## src/rtl/seg7_scan_ctrl_if.sv

```systemverilog
`default_nettype none
// ============================================================================
// Module   : seg7_scan_ctrl_if
// Brief    : Value/strobe inputs and display outputs of the 7-segment scanner.
// Revision : 1.0
// ============================================================================
interface seg7_scan_ctrl_if #(
    parameter int DATA_W     = 8,
    parameter int NUM_DIGITS = 4
);
    logic [DATA_W-1:0]     data;
    logic                  data_valid;
    logic                  is_signed;
    logic                  display_mode;
    logic                  busy;
    logic                  overflow;
    logic [6:0]            seg;
    logic [NUM_DIGITS-1:0] an;

    modport master (
        output data, data_valid, is_signed, display_mode,
        input  busy, overflow, seg, an
    );

    modport slave (
        input  data, data_valid, is_signed, display_mode,
        output busy, overflow, seg, an
    );
endinterface
`default_nettype wire

```

## src/rtl/seg7_scan_ctrl.sv

```systemverilog
`default_nettype none
// ============================================================================
// Module   : seg7_scan_ctrl
// Brief    : Signed/unsigned value to multiplexed 7-segment display, decimal
//            (iterative double-dabble) or hex; SEG7_LZ_BLANK_EN blanks zeros.
// Revision : 1.0
// ============================================================================
module seg7_scan_ctrl #(
    parameter int DATA_W       = 8,
    parameter int NUM_DIGITS   = 4,
    parameter int REFRESH_BITS = 18
) (
    input  logic            clk,
    input  logic            rst_n,
    seg7_scan_ctrl_if.slave bus
);

    localparam int c_BCD_W = 4 * NUM_DIGITS;
    localparam int c_NIB   = (DATA_W + 3) / 4;
    localparam int c_HEX_W = 4 * ((c_NIB > NUM_DIGITS) ? c_NIB : NUM_DIGITS);
    localparam int c_CNT_W = $clog2(DATA_W);
    localparam int c_IDX_W = $clog2(NUM_DIGITS);
    localparam logic [6:0] c_BLANK = 7'h7F;
    localparam logic [6:0] c_DASH  = 7'b0111111;

    typedef enum logic [1:0] {
        S_IDLE   = 2'd0,
        S_CONV   = 2'd1,
        S_COMMIT = 2'd2
    } state_t;

    state_t                          r_state, w_state_next;
    logic                            w_capture, w_commit;
    logic                            r_mode, r_sign, r_ovf_pend, r_overflow;
    logic [DATA_W-1:0]               r_mag;
    logic [c_BCD_W-1:0]              r_bcd, w_bcd_adj;
    logic [c_CNT_W-1:0]              r_cnt;
    logic                            w_in_neg;
    logic [c_HEX_W-1:0]              w_hex_ext;
    logic                            w_hex_hi_nz;
    logic [NUM_DIGITS-1:0][3:0]      w_digit;
    logic                            w_ovf;
    logic [NUM_DIGITS-1:0][6:0]      r_buf, w_buf_new, w_buf_next;
    logic [REFRESH_BITS-1:0]         r_dwell;
    logic [c_IDX_W-1:0]              r_idx, w_idx_next;
    logic [NUM_DIGITS-1:0]           r_an;
    logic [6:0]                      r_seg;

    function automatic logic [6:0] f_glyph(input logic [3:0] d);
        case (d)
            4'h0: f_glyph = 7'h40;  4'h1: f_glyph = 7'h79;
            4'h2: f_glyph = 7'h24;  4'h3: f_glyph = 7'h30;
            4'h4: f_glyph = 7'h19;  4'h5: f_glyph = 7'h12;
            4'h6: f_glyph = 7'h02;  4'h7: f_glyph = 7'h78;
            4'h8: f_glyph = 7'h00;  4'h9: f_glyph = 7'h10;
            4'hA: f_glyph = 7'h08;  4'hB: f_glyph = 7'h03;
            4'hC: f_glyph = 7'h46;  4'hD: f_glyph = 7'h21;
            4'hE: f_glyph = 7'h06;  default: f_glyph = 7'h0E;
        endcase
    endfunction

    // ---------------- control FSM ----------------
    always_ff @(posedge clk or negedge rst_n) begin
        if (!rst_n) r_state <= S_IDLE;
        else        r_state <= w_state_next;
    end

    always_comb begin
        w_state_next = r_state;
        w_capture    = 1'b0;
        w_commit     = 1'b0;
        case (r_state)
            S_IDLE: begin
                if (bus.data_valid) begin
                    w_capture    = 1'b1;
                    w_state_next = bus.display_mode ? S_COMMIT : S_CONV;
                end
            end
            S_CONV: begin
                if (r_cnt == c_CNT_W'(DATA_W - 1)) w_state_next = S_COMMIT;
            end
            S_COMMIT: begin
                w_commit     = 1'b1;
                w_state_next = S_IDLE;
            end
            default: w_state_next = S_IDLE;
        endcase
    end

    // ---------------- conversion datapath ----------------
    assign w_in_neg = bus.is_signed & bus.data[DATA_W-1];

    always_comb begin
        w_bcd_adj = r_bcd;
        for (int i = 0; i < NUM_DIGITS; i++) begin
            if (r_bcd[4*i +: 4] >= 4'd5) w_bcd_adj[4*i +: 4] = r_bcd[4*i +: 4] + 4'd3;
        end
    end

    always_ff @(posedge clk or negedge rst_n) begin
        if (!rst_n) begin
            r_mode     <= 1'b0;
            r_sign     <= 1'b0;
            r_mag      <= '0;
            r_bcd      <= '0;
            r_ovf_pend <= 1'b0;
            r_cnt      <= '0;
            r_overflow <= 1'b0;
        end else begin
            if (w_capture) begin
                r_mode     <= bus.display_mode;
                r_sign     <= w_in_neg;
                r_mag      <= w_in_neg ? -bus.data : bus.data;
                r_bcd      <= '0;
                r_ovf_pend <= 1'b0;
                r_cnt      <= '0;
            end else if (r_state == S_CONV) begin
                r_bcd <= {w_bcd_adj[c_BCD_W-2:0], r_mag[DATA_W-1]};
                r_mag <= {r_mag[DATA_W-2:0], 1'b0};
                r_cnt <= r_cnt + 1'b1;
                if (w_bcd_adj[c_BCD_W-1]) r_ovf_pend <= 1'b1;
            end
            if (w_commit) r_overflow <= w_ovf;
        end
    end

    // ---------------- commit: digit selection, overflow, glyphs ----------------
    // r_mag is left intact in hex mode; in decimal mode it has been shifted out.
    assign w_hex_ext = c_HEX_W'(r_mag);

    generate
        if (c_HEX_W > c_BCD_W) begin : g_hex_hi
            assign w_hex_hi_nz = |w_hex_ext[c_HEX_W-1:c_BCD_W];
        end else begin : g_hex_fits
            assign w_hex_hi_nz = 1'b0;
        end
    endgenerate

    always_comb begin
        for (int i = 0; i < NUM_DIGITS; i++) begin
            w_digit[i] = r_mode ? w_hex_ext[4*i +: 4] : r_bcd[4*i +: 4];
        end
    end

    assign w_ovf = r_ovf_pend | (r_mode & w_hex_hi_nz)
                 | (r_sign & (w_digit[NUM_DIGITS-1] != 4'd0));

`ifdef SEG7_LZ_BLANK_EN
    logic [3:0] w_msd;

    always_comb begin
        w_msd = 4'd0;
        for (int i = 0; i < NUM_DIGITS; i++) begin
            if (w_digit[i] != 4'd0) w_msd = 4'(i);
        end
    end

    always_comb begin
        for (int i = 0; i < NUM_DIGITS; i++) begin
            if (w_ovf)                  w_buf_new[i] = c_DASH;
            else if (4'(i) <= w_msd)    w_buf_new[i] = f_glyph(w_digit[i]);
            else if (r_sign && (4'(i) == w_msd + 4'd1)) w_buf_new[i] = c_DASH;
            else                        w_buf_new[i] = c_BLANK;
        end
    end
`else
    always_comb begin
        for (int i = 0; i < NUM_DIGITS; i++) begin
            if (w_ovf || (r_sign && (i == NUM_DIGITS - 1))) w_buf_new[i] = c_DASH;
            else                                            w_buf_new[i] = f_glyph(w_digit[i]);
        end
    end
`endif

    always_comb begin
        w_buf_next = w_commit ? w_buf_new : r_buf;
    end

    // ---------------- scan ----------------
    // an and seg both derive from the post-edge index and buffer so they never disagree.
    always_comb begin
        w_idx_next = r_idx;
        if (&r_dwell) begin
            w_idx_next = (r_idx == c_IDX_W'(NUM_DIGITS - 1)) ? '0 : r_idx + 1'b1;
        end
    end

    always_ff @(posedge clk or negedge rst_n) begin
        if (!rst_n) begin
            r_buf   <= {NUM_DIGITS{c_BLANK}};
            r_dwell <= '0;
            r_idx   <= '0;
            r_an    <= '1;
            r_seg   <= c_BLANK;
        end else begin
            r_buf   <= w_buf_next;
            r_dwell <= r_dwell + 1'b1;
            r_idx   <= w_idx_next;
            r_an    <= ~({{(NUM_DIGITS-1){1'b0}}, 1'b1} << w_idx_next);
            r_seg   <= w_buf_next[w_idx_next];
        end
    end

    assign bus.busy     = (r_state != S_IDLE);
    assign bus.overflow = r_overflow;
    assign bus.seg      = r_seg;
    assign bus.an       = r_an;

endmodule
`default_nettype wire

```

## src/flat_wrapper.sv

```systemverilog
// flat-port wrapper written by rule: the top's interface ports become plain ports
module seg7_scan_ctrl_flat 
#(
    parameter int DATA_W       = 8,
    parameter int NUM_DIGITS   = 4,
    parameter int REFRESH_BITS = 18
)
  (clk, rst_n, bus_data, bus_data_valid, bus_is_signed, bus_display_mode, bus_busy, bus_overflow, bus_seg, bus_an);
  seg7_scan_ctrl_if #(.DATA_W(DATA_W), .NUM_DIGITS(NUM_DIGITS)) bus_i ();
  input  logic clk;
  input  logic rst_n;
  input wire logic [$bits(bus_i.data)-1:0] bus_data;
  input wire logic [$bits(bus_i.data_valid)-1:0] bus_data_valid;
  input wire logic [$bits(bus_i.is_signed)-1:0] bus_is_signed;
  input wire logic [$bits(bus_i.display_mode)-1:0] bus_display_mode;
  output wire logic [$bits(bus_i.busy)-1:0] bus_busy;
  output wire logic [$bits(bus_i.overflow)-1:0] bus_overflow;
  output wire logic [$bits(bus_i.seg)-1:0] bus_seg;
  output wire logic [$bits(bus_i.an)-1:0] bus_an;
  assign bus_i.data = bus_data;
  assign bus_i.data_valid = bus_data_valid;
  assign bus_i.is_signed = bus_is_signed;
  assign bus_i.display_mode = bus_display_mode;
  assign bus_busy = bus_i.busy;
  assign bus_overflow = bus_i.overflow;
  assign bus_seg = bus_i.seg;
  assign bus_an = bus_i.an;
  seg7_scan_ctrl #(.DATA_W(DATA_W), .NUM_DIGITS(NUM_DIGITS), .REFRESH_BITS(REFRESH_BITS)) u_core (.clk(clk), .rst_n(rst_n), .bus(bus_i));
endmodule
```

## config.mk

```make
export PLATFORM = ihp-sg13g2
export DESIGN_NAME = seg7_scan_ctrl_flat
export DESIGN_NICKNAME = d
export VERILOG_FILES = /design/src/rtl/seg7_scan_ctrl_if.sv /design/src/rtl/seg7_scan_ctrl.sv /design/src/flat_wrapper.sv
export SDC_FILE = /design/constraint.sdc
export NUM_CORES = 1
export LEC_CHECK = 0
export ABC_AREA = 0
export BUFFER_PORTS_ARGS = -buffer_cell sg13g2_buf_4
export CAP_MARGIN = 25
export CORE_UTILIZATION = 65
export CTS_CLUSTER_SIZE = 4
export DETAILED_ROUTE_END_ITERATION = 8
export GPL_TIMING_DRIVEN = 0
export PLACE_DENSITY = 0.87
export SYNTH_ARGS = -nofsm -noshare
export SYNTH_HDL_FRONTEND = slang
export SYNTH_SLANG_ARGS = --single-unit
```

## constraint.sdc

```tcl
create_clock -name clk -period 2 [get_ports clk]
set_input_delay 0.3 -clock clk [delete_from_list [all_inputs] [get_ports clk]]
set_output_delay 0.3 -clock clk [all_outputs]
set_load 0.02 [all_outputs]
```

**Word-level counts from Yosys, hierarchy flattened**

Memories as Yosys holds them, arrays and structs flattened.
Cells that the tools add are included.

- Memories kept: 4
- Input bits: 13
- Register bits after elaboration: 92
- Memory bits (read-only): 448
- Output and inout port bits: 13
- Word-level logic and storage cells: 87

Memory list:

| name | words | bits a word | rd ports | clocked after Yosys merged registers in | write ports | line | RTL |
|---|---|---|---|---|---|---|---|
| (name not given) | 16 | 7 | 1 | 0 | 0 | seg7_scan_ctrl.sv:50 | `case (d)` |
| (name not given) | 16 | 7 | 1 | 0 | 0 | seg7_scan_ctrl.sv:50 |  |
| (name not given) | 16 | 7 | 1 | 0 | 0 | seg7_scan_ctrl.sv:50 |  |
| (name not given) | 16 | 7 | 1 | 0 | 0 | seg7_scan_ctrl.sv:50 |  |

- Equal/unequal tests: 6
- Reductions and logical operators: 9
- Add/subtract/negate cells: 8
- Multiplexer cells: 34
- Order comparisons: 5
- Shifts and indexed selects: 1
- Bitwise logic cells: 4

Operator list:

| cell | count |
|---|---|
| 7-bit two-way mux | 5 |
| 16-bit two-way mux | 2 |
| 4-bit two-way mux | 8 |
| 28-bit two-way mux | 1 |
| 8-bit two-way mux | 3 |
| 18-bit by 1-bit adder with 18-bit output (second input constant) | 1 |
| 18-bit AND reduction | 1 |
| 4-bit by 2-bit adder with 4-bit output (second input constant) | 4 |
| 4-bit by 3-bit >= comparator with 1-bit output (second input constant) | 4 |
| 7-bit binary-select mux with 2-bit select | 1 |
| 2-bit two-way mux | 5 |
| 8-bit negator | 1 |
| 1-bit two-way mux | 6 |
| 3-bit two-way mux | 2 |
| 2-bit nonzero test | 3 |
| 2-bit equality test (second input constant) | 2 |
| 4-bit inverter | 1 |
| 2-bit case mux with 2 select lines | 1 |
| 2-bit AND reduction | 2 |
| 4-bit nonzero test | 1 |
| 1-bit by 2-bit left shift with 4-bit output (first input constant) | 1 |
| 3-bit by 1-bit adder with 3-bit output (second input constant) | 1 |
| 3-bit equality test (second input constant) | 1 |
| 2-bit by 3-bit < comparator with 1-bit output (second input constant) | 1 |
| other kinds (8) | 9 |

**Depth between registers and ports, before layout**

Gate-level depths: netlist of run 1.

- Depth in word-level cells: 9
- Depth in mapped cells: 10
- Gate-level depth less buffers: 7

**Worst setup path before layout of run 1**

OpenSTA, ideal clock, no wires.

- Kind: register to register
- Start point: register u_core.r_dwell[0]
- End point: register u_core.r_seg[2] (netlist: u_core.bus.seg[2])
- Arrival: 1155 ps
- Path slack: 707 ps
- Cell stages (with the launch flop): 9
- Data required time: 1862 ps
- Period minus slack after synthesis: 1293 ps
- Library setup time: 138 ps
- Buffers on the path: 1
- Path through: dfrbpq_1 -> nand4_1 -> nor3_2 -> and3_2 -> buf_8 -> nor2_2 -> nand2_2 -> nand3_1 -> a221oi_1

- Word-level cells in the longest chain between the ends: 4

RTL lines:

| item | line | RTL |
|---|---|---|
| start, declared | seg7_scan_ctrl.sv:44 | `logic [REFRESH_BITS-1:0] r_dwell;` |
| start signal, assigned | seg7_scan_ctrl.sv:197 | `r_dwell <= r_dwell + 1'b1;` |
| 18-bit AND reduction | seg7_scan_ctrl.sv:183 | `if (&r_dwell) begin` |
| 2-bit two-way mux | seg7_scan_ctrl.sv:183 |  |
| 7-bit binary-select mux with 2-bit select | seg7_scan_ctrl.sv:200 | `r_seg <= w_buf_next[w_idx_next];` |
| 7-bit two-way mux (not written as such) | seg7_scan_ctrl.sv:200 |  |
| end signal, assigned | seg7_scan_ctrl.sv:194 | `r_seg <= c_BLANK;` |
| end signal, assigned | seg7_scan_ctrl.sv:200 |  |
| end, declared | seg7_scan_ctrl.sv:47 | `logic [6:0] r_seg;` |

No other way between the ends. The select of a mux whose other input is x is not followed.
A chain may end at the register's enable or synchronous reset.

**Final worst setup path of run 1**

- Start point: register u_core.r_state[0]
- End point: register u_core.r_seg[0] (netlist: u_core.bus.seg[0])

- Word-level cells in the longest chain between the ends: 5

RTL lines:

| item | line | RTL |
|---|---|---|
| start, declared | seg7_scan_ctrl.sv:32 | `state_t r_state, w_state_next;` |
| start signal, assigned | seg7_scan_ctrl.sv:65 | `else r_state <= w_state_next;` |
| 2-bit equality test | seg7_scan_ctrl.sv:72 | `case (r_state)` |
| 1-bit two-way mux | seg7_scan_ctrl.sv:72 |  |
| 28-bit two-way mux | seg7_scan_ctrl.sv:176 | `w_buf_next = w_commit ? w_buf_new : r_buf;` |
| 7-bit binary-select mux with 2-bit select | seg7_scan_ctrl.sv:200 |  |
| 7-bit two-way mux (not written as such) | seg7_scan_ctrl.sv:200 |  |

No other way between the ends. The select of a mux whose other input is x is not followed.

==> flow_summary.json, run 1 <==
{
  "outcome": "complete, but fails checks",
  "violations": "max-fanout violations",
  "firstDrtPassIters": 5,
  "clkTransAtPathRegs_ps": 30,
  "yosysWarnings": 1,
  "pwr-share-clk_pct": 14.1,
  "hold_path_class": "in2reg",
  "vias": 5195,
  "core_area_sq_mm": 0.0147,
  "worstHoldPathCells": 2,
  "die_w_um": 158,
  "grt_pass1_vias": 4898,
  "grt_max_degree": 17,
  "top_layer": "Metal5",
  "yosysTopAreaCellShare_pct": 46.2,
  "fin_crit_sh_pct": 92.8,
  "syn_inst": 637,
  "min_period_ps": 1860,
  "cp_common_cell": "buf_1",
  "syn_to_final_growth_pct": 12.1,
  "grt_setup_unrepaired": "no",
  "worst_pin_slew_ps": 279,
  "fmax_ghz": 0.539,
  "power.density_mw_per_mm2": 694,
  "fillers": 627,
  "power_frac_comb_pct": 39.3,
  "final_cell_mix": "92 x dfrbpq_1, 84 x buf_1, 65 x o21ai_1",
  "gp_congestion": 0.491,
  "p_seq_share_pct": 46.6,
  "clk_latency_ps": 340,
  "detail-route-antenna-nets": 0,
  "cp-end-kind": "flop",
  "seq_area_sq_mm": 0.00451,
  "gr-total-overflow": 0,
  "swShare_pct": 31.6,
  "drv_cap": 0,
  "metal4_length_mm": 1.89,
  "criticalPathCategory": "reg2reg",
  "hold_start": "bus_display_mode",
  "synth_cell_types": 35,
  "routedWlPerCell_um": 25.9,
  "intPower_mw": 5.19,
  "layout-drive-gt1-share_pct": 10.2,
  "fp-row-count": 32,
  "drt-metal2-wl_mm": 9.47,
  "drcViolationCount": 0,
  "grt_pass1_wl_mm": 31.2,
  "dpl.cell_count": 714,
  "initial_core_util_pct": 66.2,
  "die_h_um": 158,
  "htreeDepth": 4,
  "final_common_cell": "dfrbpq_1",
  "rr_worst_depth": 10,
  "min_to": "u_core.r_state[0]$_DFFE_PN0P_",
  "dpl_worst_slack_ps": 126,
  "drt-initial-drc-count": 433,
  "finalSetupTns_ps": 0,
  "ys_seq_elements": 92,
  "timing.slew.headroom_pct": 88.9,
  "track_usage_pct": 10.9,
  "fin_skew_ps": 4.13,
  "cts_max_path_buffers": 2,
  "die-area_sq_mm": 0.0248,
  "cts_buffers": 17,
  "crit_buf_inv": 6,
  "cts_root_buf": "buf_4",
  "drv_fanout": 1,
  "pin_count": 26,
  "slew_violations": 0,
  "critical_path_depth": 10,
  "timing.final.ws_setup_ps": 144,
  "critPathLaunchType": "flop",
  "synthTopCellsByArea": "dfrbpq_1 46%, o21ai_1 6.0%, nand2_1 4.0%",
  "arrival_ps": 2050,
  "syn_area_sq_mm": 0.00976,
  "layout.cells.non_filler": 737,
  "cp_max_fo": 8,
  "diodes": 0,
  "cp_cell_sequence": "nand2b_1, buf_2, buf_1, buf_1, buf_1, buf_1, buf_1, a21o_1, a21oi_1, nor3_1",
  "routed-wl-metal3_mm": 7.68,
  "path_delay_family": "buffers and inverters",
  "syn_area_per_cell_sq_um": 15.3,
  "p_sw_mw": 2.40,
  "routed_wl_mm": 19.1,
  "cts_sinks": 92,
  "cp_slowest_stage_delay_ps": 220,
  "hpwl_mm": 14.5,
  "slowest_stage": "buf_1",
  "r2r-start": "u_core.r_state[0]$_DFFE_PN0P_",
  "ys.flop_type": "dfrbpq_1",
  "syn_nets": 650,
  "netlist.top_cell.by_area": "dfrbpq_1",
  "reg2reg_to": "u_core.bus.seg[0]$_DFF_PN1_",
  "vdd.ir_drop.worst_mv": 13.7,
  "antenna_found_initial": 0,
  "power_leakage_nw": 313,
  "taps": 0,
  "setup_violations": 0,
  "portBuffers": 25,
  "viasPerCell": 7.05,
  "hold_viol": 0,
  "final_nets": 748,
  "rrSetupSlack_ps": 140,
  "multi_input_area_sq_mm": 0.00452,
  "cp.required_ps": 2190,
  "ys_seq_area_share_pct": 46.2,
  "cts_tree": "done"
}
-- cell usage after synthesis (2+ instances only) --
cell and n:
nand3_1 37, nand2_1 54, nor3_2 2, nand3b_1 5, nor4_1 2, nor2_2 3
buf_2 9, nand2b_1 30, nand4_1 5, buf_4 6, xor2_1 11, nor2_1 41
buf_1 31, a221oi_1 10, nand2_2 2, dfrbpq_1 92, nor3_1 18, a22oi_1 33
and4_1 3, buf_8 5, o21ai_1 65, or2_1 8, a21oi_1 34, or2_2 2
nor2b_1 24, mux2_1 9, and2_1 7, or3_1 3, inv_1 39, a21o_1 20
xnor2_1 23
-- repair_timing --
| item | CTS | global route |
|---|---|---|
| setup buffers | 0 | 2 |
| hold buffers | 0 | 0 |
| resized for setup | 0 | 1 |
| endpoints found under the setup margin | 0 | 1 |
-- stage by stage --
stage               power [mW]  instance area (sq um)  utilization (%)  hold WS [ps]
floorplan                 5.54                   9760                -           259
global placement          6.11                  10100             68.6           268
detailed placement        6.42                  10500             71.2           273
CTS                       7.52                  10900             74.0           117
global route              8.01                  10900             74.2           105
finish                    7.59                  10900             74.2           127
-- sequential cells by signal, summed over array words and instances, names as in the netlist, 3 cells and up --
name,cells
u_core.r_mag,8
u_core.bus.an,4
u_core.r_bcd,16
u_core.r_buf,28
u_core.r_cnt,3
u_core.r_dwell,18
u_core.bus.seg,7
-- worst max-delay path by stage --
| stage | from | end | slack, ps |
|---|---|---|---|
| detailed placement | u_core.r_bcd[13]$_DFFE_PN0P_ | u_core.bus.seg[2]$_DFF_PN1_ | 130 |
| CTS | u_core.r_bcd[13]$_DFFE_PN0P_ | u_core.bus.seg[2]$_DFF_PN1_ | 110 |
| finish | u_core.r_state[0]$_DFFE_PN0P_ | u_core.bus.seg[0]$_DFF_PN1_ | 140 |
| floorplan | u_core.r_dwell[0]$_DFF_PN0_ | u_core.bus.seg[2]$_DFF_PN1_ | 710 |
| global placement | u_core.r_bcd[12]$_DFFE_PN0P_ | u_core.bus.seg[2]$_DFF_PN1_ | 500 |
| global route | u_core.r_state[0]$_DFFE_PN0P_ | u_core.bus.seg[3]$_DFF_PN1_ | 30 |
-- power groups by stage --
stage / sequential, mW / clock (mW) / combinational, mW
finish: 3.54 / 1.07 / 2.98
global route: 3.58 / 1.16 / 3.27
CTS: 3.53 / 1.09 / 2.90
detailed placement: 3.55 / 0 / 2.87
global placement: 3.53 / 0 / 2.58
floorplan: 3.50 / 0 / 2.04
-- logic make-up (layout without fill, tap and decap cells) --
family	after synthesis	count (layout)	synth area share [%]
AO/OA/AOI/OAI	162	162	17.0
flip-flops	92	92	46.2
multiplexers	10	10	2.06
buffers and inverters	91	191	7.49
XOR/XNOR	34	34	5.06
AND/OR/NAND/NOR	248	248	22.2
-- area by class of cell --
cell class / instances / area share [%]
buffer: 51 / 4.68
multi-input combinational: 454 / 41.4
inverter: 40 / 2.01
clock buffer: 17 / 3.58
clock inverter: 4 / 0.199
sequential: 92 / 41.2
timing repair buffer: 79 / 6.97
-- routing by layer --
layer / up-vias / GRT usage [%]
Metal1: 2453 / -
Metal2: 2398 / 29.7
Metal3: 340 / 14.8
Metal4: 4 / 0.923
Metal5: - / 0
Power figures use the tool's default switching activity.
==> inputs of run 2 (changes only) <==
Clock period 2 ns to 2.2 ns, I/O delays scaled along.
==> run 2 against run 1 <==
Against the previous run: sequential cell count did not move; maximum frequency down 2.3%; largest power group unchanged; sequential power fell by 9.3%; setup slack improved by 160 ps; wire length decreased by 0.47%; die area is the same; via count decreased by 0.92%; global-route usage stayed put; clock power fell by 9%; highest routed layer unchanged; the flow still finishes with violations (max-fanout violations); clock-buffer cell count unchanged; cell count shrank 0.27%.
==> flow_summary.json, run 2 (same netlist as run 1, synthesis figures left out) <==
{
  "outcome": "complete, but fails checks",
  "violations": "max-fanout violations",
  "pin_count": 26,
  "hpwl_mm": 14.5,
  "grt_pass1_wl_mm": 31.2,
  "fin_skew_ps": 8.08,
  "criticalPathCategory": "reg2reg",
  "initial_core_util_pct": 66.2,
  "hold_path_class": "in2reg",
  "final_common_cell": "dfrbpq_1",
  "largest_register_ffs": 28,
  "routed_wl_mm": 19.0,
  "fin_util_pct": 74.0,
  "cts_root_buf": "buf_4",
  "drt-metal2-wl_mm": 9.45,
  "vdd.ir_drop.worst_mv": 12.0,
  "crit_buf_inv": 4,
  "clk_latency_ps": 340,
  "drt-initial-drc-count": 520,
  "gp_congestion": 0.491,
  "routed-wl-metal3_mm": 7.61,
  "clkTransAtPathRegs_ps": 40,
  "top_regs": "u_core.r_buf (28), u_core.r_dwell (18), u_core.r_bcd (16)",
  "taps": 0,
  "fmax_ghz": 0.526,
  "final_cell_mix": "92 x dfrbpq_1, 83 x buf_1, 65 x o21ai_1",
  "critPathLaunchType": "flop",
  "slowest_stage": "a22oi_1",
  "finalSetupTns_ps": 0,
  "ctsHoldBuffers": 0,
  "min_period_ps": 1900,
  "detail-route-antenna-nets": 0,
  "setup_violations": 0,
  "drv_cap": 0,
  "power_leakage_nw": 314,
  "antenna_found_initial": 0,
  "stdcell_area_sq_mm": 0.0109,
  "drcViolationCount": 0,
  "syn_to_final_growth_pct": 11.8,
  "cp-end-kind": "flop",
  "cp_cell_sequence": "buf_4, buf_1, nor2_1, a21o_1, and2_1, buf_8, buf_1, a22oi_1, nor3_1, nor3_1, a221oi_1",
  "final_nets": 746,
  "fp-row-count": 32,
  "grt_setup_unrepaired": "no",
  "timing.slew.headroom_pct": 88.8,
  "die-area_sq_mm": 0.0248,
  "grt_pass1_vias": 4898,
  "grt_max_degree": 17,
  "rrSetupSlack_ps": 300,
  "core_area_sq_mm": 0.0147,
  "die_h_um": 158,
  "cts_resized": 0,
  "vias": 5147,
  "dpl-instance-area_sq_mm": 0.0105,
  "portBuffers": 25,
  "layout-drive-gt1-share_pct": 9.93,
  "cts_sinks": 92,
  "drv_fanout": 1,
  "cp_max_fo": 8,
  "path_delay_family": "compound AO/OA/AOI/OAI gates",
  "viasPerCell": 7.00,
  "firstDrtPassIters": 5,
  "htreeDepth": 4,
  "arrival_ps": 2090,
  "postCtsSetupRepairBufs": 0,
  "fin_crit_sh_pct": 86.4,
  "worst_pin_slew_ps": 280,
  "die_w_um": 158,
  "cp.required_ps": 2390,
  "track_usage_pct": 10.9,
  "hold_viol": 0,
  "largest_register": "u_core.r_buf",
  "cts_max_path_buffers": 2,
  "cts_buffers": 17,
  "metal4_length_mm": 1.84,
  "cts_tree": "done",
  "power.density_mw_per_mm2": 630,
  "routedWlPerCell_um": 25.8,
  "gr-total-overflow": 0,
  "cp_slowest_stage_delay_ps": 230,
  "slew_violations": 0,
  "diodes": 0
}
==> run 2: changes by cell type in the layout (fill, tap and decap cells not counted), sizes merged <==
cell	before	now
buf	147	145
==> run 2: report_power, final <==
group          internal [mW]  switching (mW)
clock network          0.554           0.415
logic                   1.11            1.58
registers               3.04           0.173
==> run 2: worst register-to-register path: stages, from the launching register on <==
cell      delay (ps)
dfrbpq_1         170
buf_4             70
buf_1            140
nor2_1           170
a21o_1           220
and2_1           140
buf_8             80
buf_1            170
a22oi_1          230
nor3_1           140
nor3_1            60
a221oi_1         160
==> run 2: final timing paths <==
check                                                   from                           end  cells past startpoint
max in group asynchronous                              rst_n    u_core.r_buf[26]$_DFF_PN1_                      5
worst max-delay path            u_core.r_bcd[13]$_DFFE_PN0P_   u_core.bus.seg[2]$_DFF_PN1_                     11
worst min register to register  u_core.r_dwell[13]$_DFF_PN0_  u_core.r_dwell[13]$_DFF_PN0_                      1
min in group asynchronous                              rst_n     u_core.r_buf[6]$_DFF_PN1_                      3
worst min-delay path                             bus_data[7]   u_core.r_mag[7]$_DFFE_PN0P_                      3
worst max register to register  u_core.r_bcd[13]$_DFFE_PN0P_   u_core.bus.seg[2]$_DFF_PN1_                     11
==> run 2: final cells by class <==
cell class / instances / area, sq um
fillers: 633 / 3830
inverters: 40 / 220
multi-input cells: 454 / 4520
flip-flops and latches: 92 / 4510
clock inverters: 4 / 21.8
plain buffers: 51 / 512
clock buffers: 17 / 392
repair buffers: 77 / 740
==> run 2: layer usage <==
metal   GRT usage (%)  part of all wire, %  vias up
Metal1              -                    -     2447
Metal2           29.7                   50     2366
Metal3           14.8                   40      325
Metal4          0.923                  9.7        9
Metal5              0                 0.38        -
==> run 2: stage by stage <==
step	setup slack, ps	std cells	hold WS [ps]	total power [mW]
6_report	300	735	157	6.87
3_3_place_gp	703	662	268	5.55
5_1_grt	110	735	135	7.26
3_5_place_dp	326	714	273	5.84
4_1_cts	307	735	147	6.83
2_1_floorplan	907	637	259	5.03
==> inputs of run 3 (changes only) <==
Settings changed: ABC_AREA 0 to 1, PLACE_DENSITY 0.87 to 0.94.
==> run 3 against run 2 <==
Against the previous run: the run ends with max-fanout violations, negative setup slack unresolved; largest power group unchanged; register-to-register slack worse by 360 ps; synthesized area shrank 8.6%; die area decreased by 6.7%; combinational power shrank 41%; synthesized cell count grew 0.16%; non-clock buffer count up 7; worst hold slack better by 6.8 ps.
==> flow_summary.json, run 3 <==
{
  "track_usage_pct": 11.0,
  "cts_sinks": 92,
  "final_common_cell": "inv_1",
  "fmax_ghz": 0.442,
  "dpl-instance-area_sq_mm": 0.00953,
  "timing.slew.headroom_pct": 88.9,
  "grt_pass1_wl_mm": 30.0,
  "cts_buffers": 17,
  "viasPerCell": 6.61,
  "synth_common_cells": "121 x inv_1, 92 x dfrbpq_1, 78 x nand2_1, 73 x o21ai_1, 71 x nor2_1",
  "yosysWarnings": 1,
  "initial_core_util_pct": 67.4,
  "grt_pass1_vias": 4779,
  "synthTopCellsByArea": "dfrbpq_1 51%, o21ai_1 7.4%, inv_1 7.4%",
  "drv_fanout": 1,
  "ctsHoldBuffers": 0,
  "cp.required_ps": 2400,
  "ys_seq_elements": 92,
  "fp-row-count": 30,
  "min_period_ps": 2260,
  "clkTransAtPathRegs_ps": 40,
  "drcViolationCount": 0,
  "cp_max_fo": 6,
  "largest_register": "u_core.r_buf",
  "clk_latency_ps": 340,
  "worst_pin_slew_ps": 280,
  "p_total_mw": 5.64,
  "fin_skew_ps": 5.50,
  "synth_cell_types": 23,
  "slew_violations": 0,
  "syn_to_final_growth_pct": 17.8,
  "hold_viol": 0,
  "die-area_sq_mm": 0.0231,
  "arrival_ps": 2470,
  "synth.most_common_cell": "inv_1",
  "grt_max_degree": 17,
  "cts_root_buf": "buf_4",
  "die_h_um": 152,
  "gp_congestion": 0.477,
  "drt-initial-drc-count": 553,
  "top_regs": "u_core.r_buf (28), u_core.r_dwell (18), u_core.r_bcd (16)",
  "seq_area_sq_mm": 0.00451,
  "yosysTopAreaCellShare_pct": 50.5,
  "pin_count": 26,
  "cts_max_path_buffers": 2,
  "violations": "max-fanout violations, negative setup slack",
  "multi_input_area_sq_mm": 0.00370,
  "antenna_found_initial": 0,
  "syn_area_per_cell_sq_um": 14.0,
  "criticalPathCategory": "reg2reg",
  "fin_crit_sh_pct": 103,
  "cp-end-kind": "flop",
  "outcome": "complete, but fails checks",
  "drv_cap": 0,
  "diodes": 0,
  "cts_tree": "done",
  "power.density_mw_per_mm2": 537,
  "grt_setup_unrepaired": "yes",
  "stdcell_area_sq_mm": 0.0105,
  "routed_wl_mm": 18.7,
  "final_cell_mix": "125 x inv_1, 99 x buf_1, 89 x dfrbpq_1",
  "syn_nets": 651,
  "power_leakage_nw": 252,
  "syn_area_sq_mm": 0.00892,
  "portBuffers": 25,
  "vdd.ir_drop.worst_mv": 8.96,
  "setup_violations": 7,
  "ys_seq_area_share_pct": 50.5,
  "taps": 0,
  "hold_path_class": "in2reg",
  "largest_register_ffs": 28,
  "dpl_worst_slack_ps": -455,
  "timing.final.ws_setup_ps": -63.3,
  "gr-total-overflow": 0,
  "netlist.top_cell.by_area": "dfrbpq_1",
  "detail-route-antenna-nets": 0,
  "layout-drive-gt1-share_pct": 10.6,
  "routedWlPerCell_um": 24.1,
  "core_area_sq_mm": 0.0132,
  "fillers": 471,
  "vias": 5133,
  "ys.flop_type": "dfrbpq_1",
  "critPathLaunchType": "flop",
  "syn_inst": 638,
  "firstDrtPassIters": 5,
  "hpwl_mm": 12.6,
  "die_w_um": 152,
  "final_nets": 788,
  "htreeDepth": 4
}
run 3: changes by cell type after synthesis, sizes merged, moves of 8 or more:
cell / before / now
nor3: 20 / 31
inv: 40 / 121
nor2: 44 / 72
mux2: 9 / 0
o21ai: 65 / 73
a221oi: 10 / 0
nand2b: 30 / 7
nand2: 56 / 82
buf: 51 / 17
a21o: 20 / 7
xnor2: 23 / 7
or2: 10 / 0
run 3: layer usage:
| layer | track usage [%] | up-vias | routed length [um] |
|---|---|---|---|
| Metal5 | 0 | - | 115 |
| Metal4 | 0.314 | 16 | 1660 |
| Metal3 | 14.2 | 319 | 7030 |
| Metal2 | 31.9 | 2374 | 9930 |
| Metal1 | - | 2424 | - |
run 3: final timing paths:
kind                                              from                       endpoint  slack, ps  cells after the start
min                                   bus_display_mode  u_core.r_state[0]$_DFFE_PN0P_        160                      2
min in group asynchronous                        rst_n    u_core.r_bcd[6]$_DFFE_PN0P_        380                      2
max reg2reg                u_core.r_dwell[1]$_DFF_PN0_    u_core.bus.seg[2]$_DFF_PN1_        -60                     19
max in group asynchronous                        rst_n    u_core.r_dwell[5]$_DFF_PN0_       1220                      4
max                        u_core.r_dwell[1]$_DFF_PN0_    u_core.bus.seg[2]$_DFF_PN1_        -60                     19
min reg2reg                u_core.r_dwell[7]$_DFF_PN0_    u_core.r_dwell[7]$_DFF_PN0_        280                      1
run 3: through the flow:
step	utilization [%]	cells	hold WS [ps]	TNS [ps]
finish	79.5	777	164	-324
global route	79.5	777	145	-1600
CTS	79.0	786	151	0
detailed placement	72.0	697	272	-3460
global placement	70.2	663	268	-559
floorplan	-	638	258	0
run 3: timing repair:
item                       CTS  global route
setup buffers               69            12
gates resized for setup      6            24
setup endpoints to repair   12            19
pin swaps                   10            21
run 3: cell families (layout without fill, tap and decap cells):
family / Yosys count / in the layout / synth area share, %
compound gates: 142 / 142 / 15.3
simple gates: 255 / 255 / 23.6
flops: 92 / 92 / 50.5
xor+xnor: 11 / 11 / 1.79
buf+inv: 138 / 277 / 8.81
run 3: area by class of cell:
class                      instances  share of cell area (%)
sequential                        92                    42.9
multi-input combinational        408                    35.2
timing repair buffer             119                    10.5
clock inverter                     4                   0.207
clock buffer                      17                    3.73
inverter                         121                    6.27
buffer                            16                    1.14
run 3: worst max-delay path: stages, from the launching register on:
cell and delay (ps):
dfrbpq_2 190, nand2_2 60, nor3_2 110, nand4_1 100, buf_2 120, nor3_2 110, buf_1 110, nand3_1 120
nor3_2 150, nand3_1 100, buf_4 100, nor3_2 140, nand3_1 130, buf_2 120, nand2_2 60, nand2_2 80
buf_2 120, nand3_1 50, nand2_1 80, nor2b_1 80
run 3: power breakdown:
group | switching [mW] | internal [mW] | total [mW]
clock network | 0.424 | 0.554 | 0.978
registers | 0.137 | 2.94 | 3.08
logic | 1.03 | 0.556 | 1.59
total | 1.59 | 4.05 | 5.64
